<file path="config.mk">
export PLATFORM = ihp-sg13g2
export DESIGN_NAME = ir_sequencer
export DESIGN_NICKNAME = d
export VERILOG_FILES = /design/src/rtl/ir_sequencer.sv
export SDC_FILE = /design/constraint.sdc
export NUM_CORES = 1
export LEC_CHECK = 0
export ABC_CLOCK_PERIOD_IN_PS = 1510
export BUFFER_PORTS_ARGS = -buffer_cell sg13g2_buf_2
export CAP_MARGIN = 25
export CORE_ASPECT_RATIO = 0.75
export CORE_MARGIN = 18
export CORE_UTILIZATION = 50
export CTS_BUF_LIST = sg13g2_buf_4 sg13g2_buf_8
export CTS_CLUSTER_SIZE = 7
export DETAILED_ROUTE_END_ITERATION = 10
export HOLD_SLACK_MARGIN = 0.12
export PLACE_DENSITY = 0.79
export SKIP_CTS_REPAIR_TIMING = 1
export SLEW_MARGIN = 0
export SYNTH_ARGS = -nofsm -noshare
export SYNTH_HDL_FRONTEND = slang
export SYNTH_SLANG_ARGS = --single-unit
</file>
<file path="constraint.sdc">
create_clock -name clk -period 1.51 [get_ports clk]
set_clock_uncertainty 0.15 [all_clocks]
set_input_delay 0.0755 -clock clk [delete_from_list [all_inputs] [get_ports clk]]
set_output_delay 0.0755 -clock clk [all_outputs]
set_load 0.05 [all_outputs]
</file>
<file path="src/rtl/ir_sequencer.sv">
// IR proximity sequencer: pulses the emitter, converts left/right channels,
// and publishes a matched reading pair with hysteretic opening flags.
module ir_sequencer #(
  parameter int unsigned PERIOD    = 1024,
  parameter int unsigned SETTLE    = 64,
  parameter int unsigned TIMEOUT   = 256,
  parameter logic [2:0]  LFT_CHNL  = 3'd0,
  parameter logic [2:0]  RGHT_CHNL = 3'd4,
  parameter logic [11:0] OPN_THRES = 12'h200,
  parameter logic [11:0] HYST      = 12'h040
) (
  input  logic        clk,
  input  logic        rst,
  input  logic        enable,
  output logic        strt_cnv,
  output logic [2:0]  chnnl,
  input  logic        cnv_cmplt,
  input  logic [11:0] res,
  output logic        IR_en,
  output logic [11:0] lft_IR,
  output logic [11:0] rght_IR,
  output logic        lft_opn,
  output logic        rght_opn,
  output logic        en_fusion,
  output logic        IR_vld,
  output logic        fault
);

  localparam int PW = (PERIOD > 1) ? $clog2(PERIOD) : 1;
  localparam int SW = $clog2(SETTLE + 1);
  localparam int TW = $clog2(TIMEOUT + 1);

  localparam logic [PW-1:0] PER_LAST = PW'(PERIOD - 1);
  localparam logic [SW-1:0] SET_LAST = SW'(SETTLE - 1);
  localparam logic [TW-1:0] TMO_LAST = TW'(TIMEOUT - 1);
  localparam logic [11:0]   CLR_THRES = OPN_THRES + HYST;

  typedef enum logic [2:0] {
    S_IDLE,
    S_SETTLE,
    S_CNV_L,
    S_WAIT_L,
    S_CNV_R,
    S_WAIT_R,
    S_UPDATE
  } state_t;

  state_t        state;
  logic [PW-1:0] per_cnt;
  logic [SW-1:0] set_cnt;
  logic [TW-1:0] tmo_cnt;
  logic [11:0]   lft_raw;
  logic [11:0]   rght_raw;

  // Below the threshold sets, above threshold+hyst clears, between holds.
  function automatic logic opn_next(input logic [11:0] rd,
                                    input logic        cur);
    if (rd < OPN_THRES)
      return 1'b1;
    else if (rd > CLR_THRES)
      return 1'b0;
    else
      return cur;
  endfunction

  // Free-running measurement period, parked at zero while disabled.
  always_ff @(posedge clk) begin
    if (rst || !enable)
      per_cnt <= '0;
    else if (per_cnt == PER_LAST)
      per_cnt <= '0;
    else
      per_cnt <= per_cnt + 1'b1;
  end

  // Measurement sequence with registered handshake and publish outputs.
  always_ff @(posedge clk) begin
    if (rst) begin
      state     <= S_IDLE;
      set_cnt   <= '0;
      tmo_cnt   <= '0;
      strt_cnv  <= 1'b0;
      chnnl     <= '0;
      IR_en     <= 1'b0;
      lft_raw   <= '0;
      rght_raw  <= '0;
      lft_IR    <= '0;
      rght_IR   <= '0;
      lft_opn   <= 1'b0;
      rght_opn  <= 1'b0;
      en_fusion <= 1'b0;
      IR_vld    <= 1'b0;
      fault     <= 1'b0;
    end else begin
      IR_vld   <= 1'b0;
      strt_cnv <= 1'b0;
      unique case (state)
        S_IDLE: begin
          if (!enable)
            en_fusion <= 1'b0;
          if (enable && per_cnt == '0) begin
            state   <= S_SETTLE;
            IR_en   <= 1'b1;
            set_cnt <= '0;
          end
        end
        S_SETTLE: begin
          if (set_cnt == SET_LAST) begin
            state    <= S_CNV_L;
            strt_cnv <= 1'b1;
            chnnl    <= LFT_CHNL;
          end else begin
            set_cnt <= set_cnt + 1'b1;
          end
        end
        S_CNV_L: begin
          state   <= S_WAIT_L;
          tmo_cnt <= '0;
        end
        S_WAIT_L: begin
          if (cnv_cmplt) begin
            lft_raw  <= res;
            state    <= S_CNV_R;
            strt_cnv <= 1'b1;
            chnnl    <= RGHT_CHNL;
          end else if (tmo_cnt == TMO_LAST) begin
            fault     <= 1'b1;
            en_fusion <= 1'b0;
            IR_en     <= 1'b0;
            state     <= S_IDLE;
          end else begin
            tmo_cnt <= tmo_cnt + 1'b1;
          end
        end
        S_CNV_R: begin
          state   <= S_WAIT_R;
          tmo_cnt <= '0;
        end
        S_WAIT_R: begin
          if (cnv_cmplt) begin
            rght_raw <= res;
            state    <= S_UPDATE;
          end else if (tmo_cnt == TMO_LAST) begin
            fault     <= 1'b1;
            en_fusion <= 1'b0;
            IR_en     <= 1'b0;
            state     <= S_IDLE;
          end else begin
            tmo_cnt <= tmo_cnt + 1'b1;
          end
        end
        S_UPDATE: begin
          lft_IR    <= lft_raw;
          rght_IR   <= rght_raw;
          lft_opn   <= opn_next(lft_raw, lft_opn);
          rght_opn  <= opn_next(rght_raw, rght_opn);
          IR_vld    <= 1'b1;
          en_fusion <= 1'b1;
          fault     <= 1'b0;
          IR_en     <= 1'b0;
          state     <= S_IDLE;
        end
        default: state <= S_IDLE;
      endcase
    end
  end

endmodule

</file>
==> results.toml, run 1 <==
[global_route]
overflow = 0
grt_pass1_wl_microns = 19200
grt_pass1_vias = 3293
grt_use_total_pct = 6.83
grt_max_degree = 17
antenna_found_initial = 0

[power]
p_per_area_nw_per_um2 = 536
leakage_uw = 0.361
ir_worst_vdd_mv = 9.25

[synth]
synth_flop_cell = "dfrbpq_1"
synth.top_cells.by_count = "114 x nand2_1, 85 x dfrbpq_1, 65 x a21oi_1"
syn_area_sq_um = 7160
yosysTopAreaCellShare_pct = 58.1
synth_top_cells_by_area = "dfrbpq_1 58%, nand2_1 12%, a21oi_1 8.2%"
synthDistinctLibCells = 32
avgSynthCellArea_sq_um = 16.9
yosysWarnings = 1
synth_most_common_cell = "nand2_1"
synth_top_area_cell = "dfrbpq_1"
yosysSeqAreaShare_pct = 58.1
yosys_register_bits = 85
postSynthCellCount = 425

[sta]
rsz0062_at_grt = "false"
finalSetupViolCount = 0
fin_crit_ns = 1.37
drv_fanout = 1
slew_headroom_pct = 88.6
tightest_slew_ns = 0.285
timing.final.ws_setup_ns = 0.143
max_freq_ghz = 0.731
drv_slew = 0
min_period_over_period_pct = 90.5
worst_hold_slack_ns = 0.125
finalHoldViolCount = 0
setup_tns_ns = 0

[die]
rows = 27
io_pins = 50
core_area_sq_um = 14100
die_w_microns = 174
dieHeight_microns = 140
die_area_sq_um = 24300
num_tap_cells = 0
start_util_pct = 50.9

[clocking]
clk_latency_ns = 0.34
htreeDepth = 4
clock_sinks = 85
clock_path_buffers = 2
cts_tree = "built"
clkTransAtPathRegs_ns = 0.04
root_buffer = "buf_4"
cts_buffers = 17

[job]
maxCapViolCount = 0

[setup_path]
worst-r2r-setup-slack_ns = 0.14
arrival_ns = 1.43
critical_path_required_ns = 1.58
worstPathMaxFanout = 5
cp-start-kind = "flip-flop"
cp-end-kind = "flip-flop"
crit_type = "flip-flop to flip-flop"

[place]
io_buffers = 47
dp_slack_ns = 0.0976
place_inst = 565
place_congestion = 0.484
hpwlAfterDp_microns = 9350

[detailed_routing]
avgRoutedWirePerCell_microns = 19.9
drt_pass1_iterations = 4
drc = 0
ant_nets = 0
drtIter0Drc = 181
drt_wl_total_microns = 12100
vias = 3233
viasPerCell = 5.30

[cells_and_area]
finish.cell_count_without_fillers = 610
nNetsFinal = 617
drive_gt1_share_pct = 12.3
final_util_pct = 63.8
syn2layout_area_growth_pct = 25.2
n_antenna_cell = 0

[status]
failed_checks = "fanout limit"
status = "finished, violations left"

[min_path]
hold_path.class = "flip-flop to flip-flop"
layout by cell type, fill, tap and decap left out, types with 2 or more instances in the layout:
cell type,synthesis,layout
nand4_1,6,6
nor2_1,35,35
buf_1,20,27
nand2_1,114,114
a22oi_1,4,4
tielo,1,2
and3_1,2,2
nand3_1,6,6
a221oi_1,2,2
nor4_2,2,2
tiehi,1,85
nor2b_1,3,3
nand2b_1,4,4
dlygate4sd3_1,0,16
or4_1,4,4
xor2_1,8,8
o21ai_1,12,12
dfrbpq_1,85,85
xnor2_1,9,9
a21oi_1,65,65
buf_2,0,51
nor4_1,4,4
buf_4,2,2
inv_1,11,22
and2_1,5,5
and4_1,3,3
buf_8,2,17
nor3_1,9,9
kinds of logic (layout without fill, tap and decap cells):
group | after synthesis | after routing | synth area share (%)
XOR/XNOR | 17 | 17 | 3.45
buffers and inverters | 35 | 135 | 3.93
other | 2 | 87 | 0.203
AO/OA/AOI/OAI | 84 | 84 | 10.9
flip-flops | 85 | 85 | 58.1
AND/OR/NAND/NOR | 202 | 202 | 23.3
power breakdown:
group	switching (uW)	internal, uW
registers	28.5	3090
clock network	587	821
logic	176	97.6
total	792	4010
critical path, cell delays in order, from the launching register on:
cell and delay [ns]:
dfrbpq_1 0.23, nand4_1 0.19, buf_1 0.13, nor4_2 0.19, nand4_1 0.18, xor2_1 0.12
nor2_1 0.05
layer usage:
| layer | global-route usage, % | up-vias | wire, microns |
|---|---|---|---|
| Metal5 | 0 | - | 0 |
| Metal4 | 0 | 0 | 261 |
| Metal3 | 11.3 | 54 | 5580 |
| Metal2 | 16.7 | 1418 | 6270 |
| Metal1 | - | 1761 | - |
cell type report:
type,instances,area (sq um)
clock buffers,17,392
clock inverters,11,59.9
fillers,720,5090
inverters,11,59.9
multi-input cells,303,2700
flip-flops and latches,85,4160
tie cells,87,631
repair buffers,96,958
state kept, by name, summed over array words and instances, names as in the netlist:
register   count
lft_opn        1
rght_raw      12
chnnl          1
set_cnt        7
fault          1
rght_opn       1
IR_en          1
state          3
lft_IR        12
en_fusion      1
IR_vld         1
strt_cnv       1
rght_IR       12
per_cnt       10
tmo_cnt        9
lft_raw       12
final timing paths:
kind | depth (start not counted) | from | endpoint
worst min-delay path | 2 | set_cnt[6] | set_cnt[6]
worst max-delay path | 6 | tmo_cnt[0] | tmo_cnt[7]
worst max register to register | 6 | tmo_cnt[0] | tmo_cnt[7]
worst min register to register | 2 | set_cnt[6] | set_cnt[6]
metrics by stage:
step | instance area (sq um) | power, uW
after floorplan | 7780 | 3330
after global placement | 8240 | 3380
after global routing | 8970 | 4950
after CTS | 8700 | 4790
after detailed placement | 8240 | 3390
final | 8970 | 4800
Power figures use the tool's default switching activity.
==> run 2, diff against run 1 <==
--- a/config.mk
+++ b/config.mk
@@ -9,7 +9,7 @@
 export BUFFER_PORTS_ARGS = -buffer_cell sg13g2_buf_2
 export CAP_MARGIN = 25
 export CORE_ASPECT_RATIO = 0.75
-export CORE_MARGIN = 18
+export CORE_MARGIN = 20
 export CORE_UTILIZATION = 50
 export CTS_BUF_LIST = sg13g2_buf_4 sg13g2_buf_8
 export CTS_CLUSTER_SIZE = 7
==> results.toml, run 2 (synthesis gave the netlist of run 1 again) <==
[clocking]
cts_buffers = 17
clock_path_buffers = 2
clk_latency_ns = 0.34
clock_sinks = 85
cts_tree = "built"
root_buffer = "buf_4"
clkTransAtPathRegs_ns = 0.04
htreeDepth = 4

[place]
placed_cell_area_sq_um = 8240
hpwlAfterDp_microns = 9500
io_buffers = 47
place_congestion = 0.507

[die]
start_util_pct = 52.9
io_pins = 50
die_w_microns = 178
die_area_sq_um = 25600
core_area_sq_um = 13500
rows = 26
num_tap_cells = 0
dieHeight_microns = 144

[setup_path]
startpoint = "state[1]"
crit_path_max_incr_delay_ns = 0.30
worstPathMaxFanout = 8
crit_type = "flip-flop to flip-flop"
crit_top_cell = "nand2_1"
worstPathBufferInverterCount = 1
crit_family = "simple AND/OR/NAND/NOR gates"
critical_path_required_ns = 1.56
arrival_ns = 1.42
slowest_stage = "nor2_1"
cp-end-kind = "flip-flop"
cp-start-kind = "flip-flop"
rr_startpoint = "state[1]"
path_cells = "nand2_1, nor2_1, buf_2, nand2_1, a21oi_1"

[global_route]
grt_max_degree = 17
grt_pass1_vias = 3292
overflow = 0
grt_use_total_pct = 6.90
antenna_found_initial = 0
grt_pass1_wl_microns = 20000

[sta]
finalHoldViolCount = 0
drv_fanout = 1
setup_tns_ns = 0
min_period_over_period_pct = 90.9
worst_hold_slack_ns = 0.137
tightest_slew_ns = 0.337
fin_crit_ns = 1.37
drv_slew = 0
rsz0062_at_grt = "false"
max_freq_ghz = 0.729
finalSetupViolCount = 0
slew_headroom_pct = 86.6

[detailed_routing]
drt_wl_total_microns = 12500
drc = 0
avgRoutedWirePerCell_microns = 20.5
vias = 3190
drtIter0Drc = 248
drt_pass1_iterations = 4
ant_nets = 0
viasPerCell = 5.23

[status]
failed_checks = "fanout limit"
status = "finished, violations left"

[cells_and_area]
n_antenna_cell = 0
final_util_pct = 66.2
final_common_cell = "nand2_1"
layout_common_cells = "114 x nand2_1, 85 x dfrbpq_1, 85 x tiehi, 65 x a21oi_1, 50 x buf_2"
nNetsFinal = 617
drive_gt1_share_pct = 12.0
post-route-cell-area_sq_um = 8960
syn2layout_area_growth_pct = 25.1

[power]
p_per_area_nw_per_um2 = 535
ir_worst_vdd_mv = 11.3
leakage_uw = 0.332

[min_path]
hold_path.class = "flip-flop to flip-flop"
worstHoldStart = "set_cnt[6]"

[job]
maxCapViolCount = 0
[run 2: layer usage]
layer	track usage, %	vias to the layer above	wire [microns]
Metal5	0	-	0
Metal4	0.164	0	361
Metal3	11.6	70	5760
Metal2	16.4	1365	6370
Metal1	-	1755	-
[run 2: path summary, 6_finish.rpt]
path | endpoint | slack [ns] | cells after the start
worst max-delay path | rght_IR[5] | 0.14 | 5
worst min-delay path | set_cnt[6] | 0.14 | 2
worst max register to register | rght_IR[5] | 0.14 | 5
worst min register to register | set_cnt[6] | 0.14 | 2
[run 2: tightest hold or removal path, cell delays in order (launching register included)]
cell,delay (ns)
dfrbpq_1,0.18
nand2_1,0.04
a21oi_1,0.03
[run 2: metrics by stage]
step / cells / total power [uW] / worst slack (ns)
global placement: 566 / 3380 / 0.211
global route: 610 / 4950 / 0.0234
CTS: 594 / 4800 / 0.134
detailed placement: 566 / 3390 / 0.161
floorplan: 510 / 3330 / 0.264
finish: 610 / 4800 / 0.138
[run 2: where the power goes]
group          internal [uW]  switching (uW)
registers               3090            30.3
clock network            821             589
logic                   94.0             170
[run 2: layout make-up]
| type | instances | area, sq um |
|---|---|---|
| clock buffer | 17 | 392 |
| clock inverter | 11 | 59.9 |
| fill | 659 | 4580 |
| inverter | 11 | 59.9 |
| multi-input combinational | 303 | 2700 |
| sequential | 85 | 4160 |
| tie | 87 | 631 |
| timing repair buffer | 96 | 949 |
==> run 3, diff against run 2 <==
--- a/config.mk
+++ b/config.mk
@@ -5,7 +5,8 @@
 export SDC_FILE = /design/constraint.sdc
 export NUM_CORES = 1
 export LEC_CHECK = 0
-export ABC_CLOCK_PERIOD_IN_PS = 1510
+export ABC_AREA = 1
+export ABC_CLOCK_PERIOD_IN_PS = 1500
 export BUFFER_PORTS_ARGS = -buffer_cell sg13g2_buf_2
 export CAP_MARGIN = 25
 export CORE_ASPECT_RATIO = 0.75
==> constraint.sdc (replaced) <==
create_clock -name clk -period 1.5 [get_ports clk]
set_clock_uncertainty 0.15 [all_clocks]
set_input_delay 0.075 -clock clk [delete_from_list [all_inputs] [get_ports clk]]
set_output_delay 0.075 -clock clk [all_outputs]
set_load 0.05 [all_outputs]
==> results.toml, run 3 <==
[sta]
max_freq_ghz = 0.680
slew_headroom_pct = 85.8
fin_crit_ns = 1.47
worst_hold_slack_ns = 0.147
finalHoldViolCount = 0
tightest_slew_ns = 0.355
drv_slew = 0
rsz0062_at_grt = "true"
finalSetupViolCount = 0
min_period_over_period_pct = 98.0
drv_fanout = 1

[cells_and_area]
post-route-cell-area_sq_um = 9130
final_util_pct = 67.9
layout_common_cells = "85 x tiehi, 81 x dfrbpq_1, 76 x inv_1, 75 x a21oi_1, 54 x o21ai_1"
finish.cell_count_without_fillers = 653
nNetsFinal = 660
syn2layout_area_growth_pct = 29.6
drive_gt1_share_pct = 13.9
n_antenna_cell = 0
final_common_cell = "tiehi"

[die]
dieHeight_microns = 143
rows = 26
io_pins = 50
die_w_microns = 177
start_util_pct = 52.4
core_area_sq_um = 13400
num_tap_cells = 0
die_area_sq_um = 25300

[synth]
avgSynthCellArea_sq_um = 16.0
synth_top_area_cell = "dfrbpq_1"
yosys_register_bits = 85
synth_top_cells_by_area = "dfrbpq_1 59%, a21oi_1 9.7%, o21ai_1 7.0%"
yosysWarnings = 1
synth_most_common_cell = "dfrbpq_1"
syn_area_sq_um = 7050
yosysTopAreaCellShare_pct = 59.1
synthDistinctLibCells = 24
synth.top_cells.by_count = "85 x dfrbpq_1, 75 x a21oi_1, 65 x inv_1"
postSynthCellCount = 440
synth_flop_cell = "dfrbpq_1"
yosysSeqAreaShare_pct = 59.1

[place]
place_congestion = 0.476
hpwlAfterDp_microns = 10300
place_inst = 589
io_buffers = 47
placed_cell_area_sq_um = 8240

[setup_path]
cp-end-kind = "flip-flop"
startpoint = "per_cnt[2]"
critical_path_required_ns = 1.56
path_cells = "nand3_1, nor2_2, buf_1, buf_1, buf_1, buf_1, buf_1, buf_1, buf_1, buf_1, buf_1, nor2_1, nor3_2"
crit_path_max_incr_delay_ns = 0.19
rr_startpoint = "per_cnt[2]"
worstPathMaxFanout = 3
crit_type = "flip-flop to flip-flop"
slowest_stage = "dfrbpq_2"
cp-start-kind = "flip-flop"
arrival_ns = 1.53
crit_top_cell = "buf_1"

[min_path]
hold_path.class = "flip-flop to flip-flop"
worstHoldStart = "tmo_cnt[6]"

[job]
maxCapViolCount = 0

[detailed_routing]
vias = 3512
drt_wl_total_microns = 14100
avgRoutedWirePerCell_microns = 21.5
ant_nets = 0
drtIter0Drc = 261
viasPerCell = 5.38
drt_pass1_iterations = 4
drc = 0

[power]
leakage_uw = 0.323
ir_worst_vdd_mv = 5.21
fin_total_pwr_uw = 5340
p_per_area_nw_per_um2 = 585

[clocking]
clock_path_buffers = 2
root_buffer = "buf_4"
clock_sinks = 85
htreeDepth = 4
clk_latency_ns = 0.33
clkTransAtPathRegs_ns = 0.04
cts_buffers = 17
cts_tree = "built"

[global_route]
grt_pass1_wl_microns = 20000
antenna_found_initial = 0
overflow = 0
grt_max_degree = 17
grt_pass1_vias = 3269
grt_use_total_pct = 7.02

[status]
failed_checks = "fanout limit"
status = "finished, violations left"
run 3: changes by cell type after synthesis, moves of 5 or more:
cell,delta
nand2_1,-74
xor2_1,-7
inv_1,+54
nor2_1,-6
a21oi_1,+10
o21ai_1,+42
buf_1,-5
buf_2,+5
xnor2_1,-9
nand3_1,+13
nor3_1,+8
nor2_2,+6
run 3: worst max-delay path, delay by kind of cell (launching register included):
family / cells / cell delay [ns]
simple gates: 4 / 0.36
flops: 1 / 0.19
buf+inv: 9 / 0.64
run 3: logic make-up (layout without fill, tap and decap cells):
kind of cell,after synthesis,count (layout),share of synthesized area [%]
AND/OR/NAND/NOR,134,134,16.1
AO/OA/AOI/OAI,132,132,17.1
flip-flops,85,85,59.1
XOR/XNOR,1,1,0.206
other,2,87,0.206
buffers and inverters,86,214,7.31
run 3: path summary, 6_finish.rpt:
check / slack [ns] / cells past startpoint / endpoint
min reg2reg: 0.15 / 2 / tmo_cnt[6]
max reg2reg: 0.03 / 13 / per_cnt[4]
min: 0.15 / 2 / tmo_cnt[6]
max: 0.03 / 13 / per_cnt[4]
run 3: area by class of cell:
cell class | instances | area [sq um]
clock inverter | 11 | 59.9
inverter | 66 | 361
multi-input combinational | 267 | 2380
sequential | 85 | 4170
clock buffer | 17 | 392
fill | 640 | 4310
tie | 87 | 631
timing repair buffer | 120 | 1140
run 3: through the flow:
stage,setup slack [ns],setup TNS (ns)
6_report,0.0304,0
4_1_cts,0.0241,0
2_1_floorplan,0.289,0
3_5_place_dp,0.0478,0
3_3_place_gp,0.151,0
5_1_grt,-0.0825,-0.525
run 3: where the power goes:
| group | switching [uW] | internal, uW |
|---|---|---|
| Sequential | 48.4 | 3220 |
| Combinational | 430 | 220 |
| Clock | 598 | 826 |
| Total | 1080 | 4260 |
run 3: metal layers:
layer / track usage (%) / routed length [microns]
Metal2: 17.9 / 7340
Metal3: 11.1 / 6000
Metal4: 0 / 711
Metal5: 0 / 0
